--- config.mk ---
export PLATFORM = asap7
export DESIGN_NAME = nand_op_sequencer
export DESIGN_NICKNAME = d
export VERILOG_FILES = /design/src/rtl/nand_op_sequencer_pkg.sv /design/src/rtl/nand_op_sequencer_nand_2_9.sv /design/src/rtl/nand_op_sequencer.sv
export SDC_FILE = /design/constraint.sdc
export NUM_CORES = 1
export LEC_CHECK = 0
export BUFFER_PORTS_ARGS = -buffer_cell BUFx4_ASAP7_75t_R
export CELL_PAD_IN_SITES_DETAIL_PLACEMENT = 1
export CELL_PAD_IN_SITES_GLOBAL_PLACEMENT = 2
export CORE_MARGIN = 1
export CORE_UTILIZATION = 37
export CORNER = TC
export CTS_BUF_LIST = BUFx4_ASAP7_75t_R BUFx8_ASAP7_75t_R BUFx16f_ASAP7_75t_R
export CTS_CLUSTER_DIAMETER = 8
export CTS_CLUSTER_SIZE = 40
export DETAILED_ROUTE_END_ITERATION = 16
export PLACE_DENSITY_LB_ADDON = 0.1
export SLEW_MARGIN = 20
export SYNTH_ARGS = -nofsm -noshare
export SYNTH_HDL_FRONTEND = slang
export SYNTH_SLANG_ARGS = --single-unit
--- constraint.sdc ---
# times in ps, capacitances in fF
create_clock -name clk -period 230 [get_ports clk]
set_clock_uncertainty 5 [all_clocks]
set_input_delay 11.5 -clock clk [delete_from_list [all_inputs] [get_ports clk]]
set_output_delay 11.5 -clock clk [all_outputs]
set_load 5 [all_outputs]
--- src/rtl/nand_op_sequencer_pkg.sv ---
// Shared encodings for the NAND-only logic sequencer: op codes, per-op step counts, FSM states.
package nand_op_sequencer_pkg;

    typedef enum logic [1:0] {
        OP_NAND = 2'd0,
        OP_AND  = 2'd1,
        OP_OR   = 2'd2,
        OP_XOR  = 2'd3
    } op_e;

    localparam logic [2:0] STEPS_NAND = 3'd1;
    localparam logic [2:0] STEPS_AND  = 3'd2;
    localparam logic [2:0] STEPS_OR   = 3'd3;
    localparam logic [2:0] STEPS_XOR  = 3'd4;

    typedef enum logic {
        IDLE = 1'b0,
        RUN  = 1'b1
    } state_e;

    function automatic logic [2:0] op_steps(input op_e op);
        case (op)
            OP_NAND: op_steps = STEPS_NAND;
            OP_AND:  op_steps = STEPS_AND;
            OP_OR:   op_steps = STEPS_OR;
            default: op_steps = STEPS_XOR;
        endcase
    endfunction

endpackage

--- src/rtl/nand_op_sequencer_nand_2_9.sv ---
// Shared combinational WIDTH-bit NAND cell.
// Latency 0 (pure combinational); no flow control.
module nand_2_9 #(
    parameter int WIDTH = 4
) (
    input  logic [WIDTH-1:0] in_data1,
    input  logic [WIDTH-1:0] in_data2,
    output logic [WIDTH-1:0] out_data
);

    assign out_data = ~(in_data1 & in_data2);

endmodule

--- src/rtl/nand_op_sequencer.sv ---
// NAND/AND/OR/XOR built from one NAND cell evaluated once per clock; result 1/2/3/4 cycles after start.
// start is sampled only when idle; requests while busy are dropped, not queued.
module nand_op_sequencer
    import nand_op_sequencer_pkg::*;
#(
    parameter int WIDTH = 4
) (
    input  logic             clk,
    input  logic             rst_n,
    input  logic             start,
    input  logic [1:0]       op,
    input  logic [WIDTH-1:0] in_data1,
    input  logic [WIDTH-1:0] in_data2,
    output logic             busy,
    output logic             done,
    output logic [WIDTH-1:0] out_data
);

    state_e           state, state_next;
    logic [1:0]       step;
    op_e              op_q;
    logic [WIDTH-1:0] a_q, b_q, t_q, u_q, v_q;
    logic [WIDTH-1:0] cell_x, cell_y, cell_r;
    logic             last_step;

    nand_2_9 #(.WIDTH(WIDTH)) u_nand (
        .in_data1 (cell_x),
        .in_data2 (cell_y),
        .out_data (cell_r)
    );

    // Cell operand selection: each op is a fixed NAND network unrolled over steps.
    always_comb begin
        cell_x = a_q;
        cell_y = b_q;
        case (op_q)
            OP_AND: begin
                if (step == 2'd1) begin
                    cell_x = t_q;
                    cell_y = t_q;
                end
            end
            OP_OR: begin
                case (step)
                    2'd0: cell_y = a_q;
                    2'd1: begin
                        cell_x = b_q;
                        cell_y = b_q;
                    end
                    default: begin
                        cell_x = t_q;
                        cell_y = u_q;
                    end
                endcase
            end
            OP_XOR: begin
                case (step)
                    2'd0: cell_y = b_q;
                    2'd1: cell_y = t_q;
                    2'd2: begin
                        cell_x = b_q;
                        cell_y = t_q;
                    end
                    default: begin
                        cell_x = u_q;
                        cell_y = v_q;
                    end
                endcase
            end
            default: begin
                cell_x = a_q;
                cell_y = b_q;
            end
        endcase
    end

    assign last_step = ({1'b0, step} == (op_steps(op_q) - 3'd1));
    assign busy      = (state == RUN);

    always_comb begin
        state_next = state;
        case (state)
            IDLE:    if (start)     state_next = RUN;
            RUN:     if (last_step) state_next = IDLE;
            default: state_next = IDLE;
        endcase
    end

    always_ff @(posedge clk or negedge rst_n) begin
        if (!rst_n) state <= IDLE;
        else        state <= state_next;
    end

    always_ff @(posedge clk or negedge rst_n) begin
        if (!rst_n) begin
            step     <= 2'd0;
            op_q     <= OP_NAND;
            a_q      <= '0;
            b_q      <= '0;
            t_q      <= '0;
            u_q      <= '0;
            v_q      <= '0;
            done     <= 1'b0;
            out_data <= '0;
        end else begin
            done <= 1'b0;
            case (state)
                IDLE: begin
                    if (start) begin
                        op_q <= op_e'(op);
                        a_q  <= in_data1;
                        b_q  <= in_data2;
                        step <= 2'd0;
                    end
                end
                RUN: begin
                    if (last_step) begin
                        out_data <= cell_r;
                        done     <= 1'b1;
                        step     <= 2'd0;
                    end else begin
                        step <= step + 2'd1;
                        case (step)
                            2'd0:    t_q <= cell_r;
                            2'd1:    u_q <= cell_r;
                            default: v_q <= cell_r;
                        endcase
                    end
                end
                default: step <= 2'd0;
            endcase
        end
    end

endmodule

==> metrics.md, run 1 <==
| Metric | Value |
|---|---|
| Outcome | `complete, but fails checks` |
| Failing checks | `setup timing` |
| Port bufs | `18` |
| Post-CTS Setup Bufs | `0` |
| Worst skew pair latency | `55 ps` |
| Post-synth top area cell | `DFFASRHQNx1` |
| Unrepaired setup endpoints after global routing | `yes` |
| First-pass GRT wire length | `930 µm` |
| Core ar. | `75.12 µm²` |
| CP Capture Type | `register` |
| Die area | `115.2 µm²` |
| Class of the worst hold path | `in2async` |
| P&R area growth vs syn | `28.72%` |
| Switching fraction of total power | `40.33%` |
| Max VDD drop | `0.005566 V` |
| Synth area leaders | `DFFASRHQNx1 (40%), AO21x1 (9.3%), NOR2x1 (5.9%), OAI21x1 (3.7%), OA21x2 (3.6%)` |
| Post-Syn Area | `28.23 µm²` |
| FFs w/ async S/R, synth | `100.0%` |
| Syn avg cell area | `0.1411 µm²` |
| Clock power share | `9.4%` |
| Pwr dens | `33820 nW/µm²` |
| Pleak | `25.97 nW` |
| Setup CP Type | `reg2reg` |
| Post-synthesis sequential area ratio | `40.29%` |
| Critical path data required time | `263 ps` |
| Clk pin slew, worst setup/hold paths | `22 ps` |
| Clock Sinks | `30` |
| WP data arrival | `288 ps` |
| Synth top area share | `40.29%` |
| Initial Util | `37.58%` |
| CP Launch Point | `step[0]` |
| Number of buffers created by CTS | `5` |
| Crit path cell chain | `BUFx6f > NAND2x1 > OA211x2 > OAI21x1 > OA31x2 > AO21x2` |
| Critical Path Max Stage Delay | `74 ps` |
| Slew margin rel. | `58.03%` |
| Flops & latches, synth | `30` |
| HPWL Detailed | `402.2 µm` |
| Chip height | `10.73 µm` |
| WHS | `8.632 ps` |
| Cell count after synthesis | `200` |
| Synth cell count leaders | `AO21x1 (30), DFFASRHQNx1 (30), NOR2x1 (19)` |
| Worst Max-Slew Pin Slew | `134.3 ps` |
| Drt first pass iters | `2` |
| Total grt overflow | `0` |
| Maximum root-to-sink buffer count | `2` |
| Reg2reg start | `step[0]` |
| Crit path max fanout | `17` |
| Filler cells | `530` |
| H-tree depth | `2` |
| Fin crit period | `254.8 ps` |
| Internal | `733.2 µW` |
| Total track usage | `6.417%` |
| Vias in the first global route | `1955` |
| Maxcap violations | `0` |
| DRC | `0` |
| Die W | `10.73 µm` |
| Slew Viols, Final | `0` |
| Final Util | `48.37%` |
| Antenna diode count | `0` |
| GP Congestion | `0.5234` |
| Logic pwr share | `62.4%` |
| Period utilisation layout | `110.8%` |
| CTS tree | `built` |
| Critical R2R Capture | `t_q[1]` |
| Critical Path End | `t_q[1]` |
| CP max-delay cell | `DFFASRHQNx1` |
| WL/cell | `1.579 µm` |
| R2r worst-path depth | `6` |
| Primary FF master, synth | `DFFASRHQNx1` |
| Ports | `19` |
| Largest net degree at the start of global routing | `31` |
| Fin worst setup slack | `-24.79 ps` |
| Peak Freq | `3925 MHz` |
| Type of origin of the critical path | `register` |
| Post-synth cell types | `28` |
| Reg2Reg Setup Slack | `-25 ps` |
| Nets | `295` |
| Via count | `2014` |
| 1st-iter DRT viols | `17` |
| Flop pwr share | `28.3%` |
| CTS root buffer | `BUFx4` |
| Design Power | `1.229 mW` |
| Net switching component of the power | `495.5 µW` |
| Fin. Hold Viols | `0` |
| Post-DRT Antenna Nets | `0` |
| Share of cells above drive strength 1 | `42.40%` |
| Vias/cell | `5.804` |
| Yosys warns | `1` |
| Final WL | `548 µm` |
| FP Rows | `32` |
| Setup Viol. Count Final | `17` |
kinds of logic after synthesis:
kind of cell	after synthesis	synth area share [%]
buf+inv	28	7.903
other cells	1	0.1550
xor+xnor	2	1.188
compound gates	73	29.24
flops	30	40.29
simple gates	66	21.23
sequential cells by signal, summed over array words and instances, names as in the netlist:
signal,count
a_q,4
t_q,4
busy,1
out_data,4
b_q,4
v_q,4
u_q,4
step,2
op_q,2
done,1
power groups by stage:
stage	Clock, mW	Combinational, mW	Sequential (mW)
after floorplan	0	0.633	0.338
after global placement	0	0.755	0.352
after detailed placement	0	0.761	0.351
after CTS	0.117	0.769	0.348
after global routing	0.121	0.805	0.354
final	0.115	0.766	0.347
cells in the final DEF (no fill, tap or decap), drive strengths merged, types with 9 or more instances in the layout:
cell / count
BUF: 65
AO21: 38
DFFASRHQN: 30
TIEHI: 30
NOR2: 19
INV: 17
NAND2: 12
OA21: 10
AND2: 10
AND3: 9
OR2: 9
OAI21: 9
layout make-up:
type	count	area, µm²	area share [%]
multi-input cells	141	14.64	40.29
flip-flops and latches	30	11.37	31.30
repair buffers	59	5.570	15.33
well taps	64	1.866	5.136
tie cells	30	1.312	3.612
inverters	15	0.7436	2.047
clock buffers	6	0.6853	1.886
clock inverters	2	0.1458	0.4013
through the flow:
step | TNS [ps] | cell area (µm²) | worst slack (ps) | cells
floorplan | -146.5 | 29.47 | -11.13 | 229
global placement | -263.7 | 33.84 | -17.40 | 317
detailed placement | -284.1 | 33.84 | -19.48 | 317
CTS | -350.8 | 36.28 | -23.86 | 347
global route | -474.0 | 36.33 | -32.02 | 347
finish | -360.5 | 36.33 | -24.79 | 347
routing by layer:
metal | global-route usage, % | routed length [µm]
M5 | 1.193 | 5
M6 | 0 | 0
M2 | 14.82 | 244
M3 | 13.05 | 272
M7 | 0 | 0
M4 | 2.188 | 25
what timing repair did:
action,4_1_cts,5_1_grt
endpoints found under the hold margin,41,0
gates resized for setup,0,1
hold buffers,22,0
setup endpoints to repair,17,17
critical path: cells and delay by family (launching register included):
family	cells	cell delay, ps
and+or+nand+nor	1	11
DFF	1	74
AOI/OAI and AO/OA	4	111
buffers and inverters	1	33
worst min path at each step:
stage                     start     endpoint  slack, ps  cells past startpoint
floorplan                 rst_n       a_q[0]        -15                      0
CTS                 in_data2[2]       b_q[2]          9                      4
detailed placement        rst_n  out_data[0]         24                      1
global route        in_data2[2]       b_q[2]          9                      4
global placement          rst_n  out_data[0]         24                      1
finish                    rst_n       v_q[3]          9                      3
Power figures use the tool's default switching activity.
==> run 2, diff against run 1 <==
--- a/config.mk
+++ b/config.mk
@@ -5,11 +5,12 @@
 export SDC_FILE = /design/constraint.sdc
 export NUM_CORES = 1
 export LEC_CHECK = 0
+export ABC_AREA = 1
 export BUFFER_PORTS_ARGS = -buffer_cell BUFx4_ASAP7_75t_R
 export CELL_PAD_IN_SITES_DETAIL_PLACEMENT = 1
 export CELL_PAD_IN_SITES_GLOBAL_PLACEMENT = 2
 export CORE_MARGIN = 1
-export CORE_UTILIZATION = 37
+export CORE_UTILIZATION = 36
 export CORNER = TC
 export CTS_BUF_LIST = BUFx4_ASAP7_75t_R BUFx8_ASAP7_75t_R BUFx16f_ASAP7_75t_R
 export CTS_CLUSTER_DIAMETER = 8
==> metrics.md, run 2 <==
| Metric | Value |
|---|---|
| Critical path data required time | `262 ps` |
| CTS root buffer | `BUFx4` |
| Post-synth cell types | `28` |
| GP Congestion | `0.5306` |
| Clock Sinks | `30` |
| Main combinational cell family by area after synthesis | `simple AND/OR/NAND/NOR gates` |
| Post-synthesis compound-gate area fraction | `20.45%` |
| Commonest non-fill, non-tap cell in the layout | `NOR2x1` |
| Vias/cell | `5.612` |
| FFs w/ async S/R, synth | `100.0%` |
| Yosys warns | `1` |
| Outcome | `complete, but fails checks` |
| Xor and xnor fraction of the mapped netlist area | `1.156%` |
| FP Rows | `32` |
| WHS | `7.597 ps` |
| Fin crit period | `260.8 ps` |
| Primary FF master, synth | `DFFASRHQNx1` |
| WL/cell | `1.704 µm` |
| Port bufs | `18` |
| Antenna diode count | `0` |
| Fin. Hold Viols | `0` |
| Most frequent cells in the layout | `NOR2x1 (41), DFFASRHQNx1 (30), TIEHIx1 (30), BUFx3 (30), INVx1 (28)` |
| Maxcap violations | `0` |
| FF+latch area | `11.37 µm²` |
| Simple-gate share of the synthesized area | `30.35%` |
| Wire length on M3 | `356 µm` |
| CP Launch Point | `step[0]` |
| Slew Viols, Final | `0` |
| Peak Freq | `3834 MHz` |
| DRC | `0` |
| Syn avg cell area | `0.1349 µm²` |
| Cell count after synthesis | `215` |
| Core ar. | `76.98 µm²` |
| Number of buffers created by CTS | `5` |
| Hold_sp | `start` |
| Vias in the first global route | `2229` |
| Largest net degree at the start of global routing | `31` |
| DR WL M4 | `23 µm` |
| Die area | `120.5 µm²` |
| Nets | `337` |
| Failing checks | `setup timing` |
| Maximum root-to-sink buffer count | `2` |
| Post-DRT Antenna Nets | `0` |
| Slew margin rel. | `57.03%` |
| Worst Max-Slew Pin Slew | `137.5 ps` |
| CTS tree | `built` |
| Worst skew pair latency | `54 ps` |
| First-pass GRT wire length | `1091 µm` |
| Flops & latches, synth | `30` |
| Drt first pass iters | `3` |
| Final WL | `663 µm` |
| Max VDD drop | `0.005298 V` |
| HPWL Detailed | `487.7 µm` |
| 1st-iter DRT viols | `39` |
| Pleak | `28.17 nW` |
| Unrepaired setup endpoints after global routing | `yes` |
| Class of the worst hold path | `in2reg` |
| R2r worst-path depth | `7` |
| Setup CP Type | `reg2reg` |
| Filler cells | `599` |
| Clk pin slew, worst setup/hold paths | `20 ps` |
| Wl on M2 | `264 µm` |
| Die W | `10.98 µm` |
| Type of origin of the critical path | `register` |
| Synth cell count leaders | `NOR2x1 (41), DFFASRHQNx1 (30), INVx1 (28)` |
| Post-Syn Area | `29.01 µm²` |
| Share of cells above drive strength 1 | `34.15%` |
| Pwr dens | `34030 nW/µm²` |
| H-tree depth | `2` |
| Ports | `19` |
| Initial Util | `37.69%` |
| WP data arrival | `293 ps` |
| Top-count cell post-synth | `NOR2x1` |
| Total grt overflow | `0` |
| Post-synth top area cell | `DFFASRHQNx1` |
| P&R area growth vs syn | `35.33%` |
| Synth top area share | `39.20%` |
| Adder-Cell Fraction of Synth Area | `0%` |
| Total track usage | `7.188%` |
| Design Power | `1.336 mW` |
| Area of the multi-input gates | `15.29 µm²` |
| Chip height | `10.98 µm` |
| Period utilisation layout | `113.4%` |
| Synth area leaders | `DFFASRHQNx1 (39%), NOR2x1 (12%), AOI21x1 (10%), NAND2x1 (5.7%), AO21x1 (4.5%)` |
| Reg2reg start | `step[0]` |
| Setup Viol. Count Final | `17` |
| Fin worst setup slack | `-30.80 ps` |
| Post-synthesis sequential area ratio | `39.20%` |
| CP Capture Type | `register` |
| Crit path max fanout | `8` |
| Hold Path Depth | `4` |
| Via count | `2183` |
run 2: cell count changes in the layout (fill, tap and decap cells not counted), moves of 6 or more:
cell and change:
AO21x2 -8, AND3x1 -6, OR2x2 -9, AOI21x1 +25, INVx1 +15, NAND3x1 +6
NAND2x1 +8, OA21x2 -8, AO21x1 -15, BUFx3 +19, NOR2x1 +22
run 2: metrics by stage:
step | TNS [ps] | area, µm² | cells | worst slack [ps] | util [%]
after global placement | -525.4 | 36.17 | 354 | -35.23 | 46.99
after global routing | -580.2 | 39.26 | 389 | -36.50 | 51.00
after floorplan | -452.5 | 30.28 | 244 | -28.66 | -
final | -462.4 | 39.26 | 389 | -30.80 | 51.00
after CTS | -463.1 | 38.96 | 388 | -29.70 | 50.61
after detailed placement | -576.3 | 36.17 | 354 | -38.22 | 46.99
run 2: per-layer routing:
layer / up-vias / part of all wire (%) / track usage (%)
M1: 865 / - / -
M2: 1242 / 40 / 15.16
M3: 55 / 54 / 15.96
M4: 21 / 3.5 / 1.520
M5: 0 / 2.9 / 2.023
M6: 0 / 0 / 0
M7: - / 0 / 0
run 2: final timing paths:
path                               endpoint  slack, ps
worst max register to register       v_q[0]        -31
worst min-delay path                   busy          8
min in group asynchronous       out_data[1]          9
worst min register to register  out_data[1]         67
max in group asynchronous            a_q[2]        178
worst max-delay path                 v_q[0]        -31
run 2: power by group:
part / internal [mW] / total [mW] / leakage [nW] / switching [mW]
Clock: 0.0432 / 0.100 / 0.776 / 0.0571
Sequential: 0.266 / 0.314 / 5.46 / 0.0483
Combinational: 0.401 / 0.921 / 21.9 / 0.521
run 2: cell type report:
| class | instances | share of cell area, % |
|---|---|---|
| Multi-Input combinational cell | 147 | 38.95 |
| Sequential cell | 30 | 28.96 |
| Timing Repair Buffer | 79 | 18.46 |
| Tap cell | 64 | 4.753 |
| Inverter | 31 | 3.750 |
| Tie cell | 30 | 3.342 |
| Clock buffer | 5 | 1.300 |
| Clock inverter | 3 | 0.4827 |
run 2: timing repair:
| item | in CTS | in global routing |
|---|---|---|
| endpoints found under the setup margin | 16 | 18 |
| setup buffers | 2 | 2 |
| hold buffers | 23 | 0 |
| gates resized for setup | 4 | 7 |
| hold endpoints to repair | 42 | 0 |
| gates cloned | 1 | 0 |
| pin swaps | 3 | 7 |
run 2: worst max-delay path, cell delays in order, from the launching register on:
cell and delay (ps):
DFFASRHQNx1 72, BUFx6f 31, XOR2x1 30, NOR2x2 19, NOR2x2 17, AND2x4 30
BUFx6f 22, AOI21x1 11
run 2: cells by family (layout without fill, tap and decap cells):
| kind of cell | Yosys count | count (layout) |
|---|---|---|
| simple gates | 90 | 91 |
| other cells | 1 | 30 |
| buf+inv | 38 | 118 |
| flops | 30 | 30 |
| xor+xnor | 2 | 2 |
| compound gates | 54 | 54 |
==> run 3, diff against run 2 <==
--- a/config.mk
+++ b/config.mk
@@ -10,13 +10,14 @@
 export CELL_PAD_IN_SITES_DETAIL_PLACEMENT = 1
 export CELL_PAD_IN_SITES_GLOBAL_PLACEMENT = 2
 export CORE_MARGIN = 1
-export CORE_UTILIZATION = 36
+export CORE_UTILIZATION = 40
 export CORNER = TC
 export CTS_BUF_LIST = BUFx4_ASAP7_75t_R BUFx8_ASAP7_75t_R BUFx16f_ASAP7_75t_R
 export CTS_CLUSTER_DIAMETER = 8
 export CTS_CLUSTER_SIZE = 40
 export DETAILED_ROUTE_END_ITERATION = 16
 export PLACE_DENSITY_LB_ADDON = 0.1
+export REMOVE_ABC_BUFFERS = 1
 export SLEW_MARGIN = 20
 export SYNTH_ARGS = -nofsm -noshare
 export SYNTH_HDL_FRONTEND = slang
==> constraint.sdc (replaced) <==
# times in ps, capacitances in fF
create_clock -name clk -period 250 [get_ports clk]
set_clock_uncertainty 5 [all_clocks]
set_input_delay 12.5 -clock clk [delete_from_list [all_inputs] [get_ports clk]]
set_output_delay 12.5 -clock clk [all_outputs]
set_load 5 [all_outputs]
==> metrics.md, run 3 (synthesized netlist as in run 2, its figures left out) <==
| Metric | Value |
|---|---|
| Pleak | `27.92 nW` |
| H-tree depth | `2` |
| WHS | `8.422 ps` |
| Period utilisation layout | `104.3%` |
| Buf/Inv on CP | `1` |
| Crit path top cell by count | `AOI21x1` |
| Ports | `19` |
| Crit path cell chain | `BUFx6f > OR3x2 > AO21x1 > AOI21x1 > AOI21x1 > AOI21x1` |
| R2r worst-path depth | `6` |
| Final WL | `635 µm` |
| Failing checks | `setup timing` |
| Hold Path Depth | `4` |
| Cell area after layout | `38.84 µm²` |
| Setup Viol. Count Final | `16` |
| Total grt overflow | `0` |
| Total track usage | `7.506%` |
| Filler cells | `534` |
| Antenna diode count | `0` |
| Final Util | `54.74%` |
| Initial Util | `40.89%` |
| Pwr dens | `31480 nW/µm²` |
| GP Congestion | `0.5628` |
| Largest net degree at the start of global routing | `31` |
| Most frequent cells in the layout | `NOR2x1 (41), DFFASRHQNx1 (30), TIEHIx1 (30)` |
| Vias in the first global route | `2171` |
| Area after DPL | `35.59 µm²` |
| Port bufs | `18` |
| DRC | `0` |
| Crit path max-delay family | `compound AO/OA/AOI/OAI gates` |
| WP data arrival | `293 ps` |
| First-pass GRT wire length | `1023 µm` |
| Crit path max fanout | `8` |
| Maxcap violations | `0` |
| Max VDD drop | `0.004854 V` |
| Outcome | `complete, but fails checks` |
| WP depth | `6` |
| Slew margin rel. | `55.99%` |
| Clock Sinks | `30` |
| CTS root buffer | `BUFx4` |
| Slew Viols, Final | `0` |
| Maximum root-to-sink buffer count | `2` |
| FP Rows | `31` |
| Share of cells above drive strength 1 | `32.06%` |
| Post-DRT Antenna Nets | `0` |
| Worst Max-Slew Pin Slew | `140.8 ps` |
| CP max-delay cell | `DFFASRHQNx1` |
| Die W | `10.52 µm` |
| Critical path data required time | `282 ps` |
| HPWL Detailed | `468.4 µm` |
| Chip height | `10.52 µm` |
| Type of origin of the critical path | `register` |
| Core ar. | `70.96 µm²` |
| CP Capture Type | `register` |
| Fin. Hold Viols | `0` |
| Vias/cell | `5.711` |
| Post-CTS Setup Bufs | `0` |
| Setup CP Type | `reg2reg` |
| Worst skew pair latency | `55 ps` |
| Peak Freq | `3834 MHz` |
| Drt first pass iters | `2` |
| CTS tree | `built` |
| Number of buffers created by CTS | `5` |
| Finished Layout Cells | `377` |
| Critical Path Max Stage Delay | `72 ps` |
| 1st-iter DRT viols | `44` |
| Clk pin slew, worst setup/hold paths | `21 ps` |
| Via count | `2153` |
| Fin crit period | `260.8 ps` |
| Unrepaired setup endpoints after global routing | `yes` |
| Design Power | `1.223 mW` |
| Post-Place Cells | `346` |
| Die area | `110.6 µm²` |
| Commonest non-fill, non-tap cell in the layout | `NOR2x1` |
| WL/cell | `1.684 µm` |
| Nets | `328` |
| Class of the worst hold path | `in2reg` |
| Fin worst setup slack | `-10.85 ps` |
| P&R area growth vs syn | `33.87%` |
## run 3: changes by cell type in the layout (fill, tap and decap cells not counted), sizes merged
cell and delta:
BUF -8, INV -2
## run 3: layout make-up
cell class / count / area, µm² / area share, %
repair buffers: 70 / 6.692 / 17.23
clock buffers: 6 / 0.6853 / 1.764
flip-flops and latches: 30 / 11.37 / 29.28
well taps: 62 / 1.808 / 4.655
multi-input cells: 147 / 15.41 / 39.68
clock inverters: 1 / 0.07290 / 0.1877
tie cells: 30 / 1.312 / 3.378
inverters: 31 / 1.487 / 3.829
## run 3: tightest hold or removal path: stages
cell and delay (ps):
BUFx2 15, BUFx4 25, NOR2x1 17, NOR2x1 14
## run 3: timing repair
action                                 4_1_cts  5_1_grt
resized for setup                           11        4
hold buffers                                23        0
setup endpoints to repair                   16       16
endpoints found under the hold margin       42        0
cloned                                       1        0
pin swaps                                    7        4
## run 3: worst paths after layout
kind / from / slack, ps / endpoint
hold reg to reg: out_data[1] / 65 / out_data[1]
max in group asynchronous: rst_n / 197 / t_q[0]
setup reg to reg: step[0] / -11 / out_data[3]
hold / removal: start / 8 / busy
min in group asynchronous: rst_n / 12 / a_q[3]
setup / recovery: step[0] / -11 / out_data[3]
## run 3: per-layer routing
| layer | vias up | track usage [%] | wire [µm] |
|---|---|---|---|
| M1 | 846 | - | - |
| M3 | 59 | 16.59 | 345 |
| M7 | - | 0 | 0 |
| M6 | 0 | 0 | 0 |
| M5 | 0 | 2.409 | 20 |
| M2 | 1224 | 15.37 | 249 |
| M4 | 24 | 1.837 | 20 |
## run 3: power breakdown
group          leakage (nW)  internal, mW  switching [mW]
combinational          21.6         0.355           0.475
clock                 0.912        0.0511          0.0501
sequential             5.46         0.245          0.0460
total                  27.9         0.651           0.571
## run 3: stage by stage
stage	setup TNS, ps	worst slack, ps
final	-132.5	-10.85
after global routing	-246.6	-16.83
after CTS	-110.6	-9.375
after detailed placement	-193.1	-14.76
after global placement	-135.9	-9.739
after floorplan	-1187	-69.85
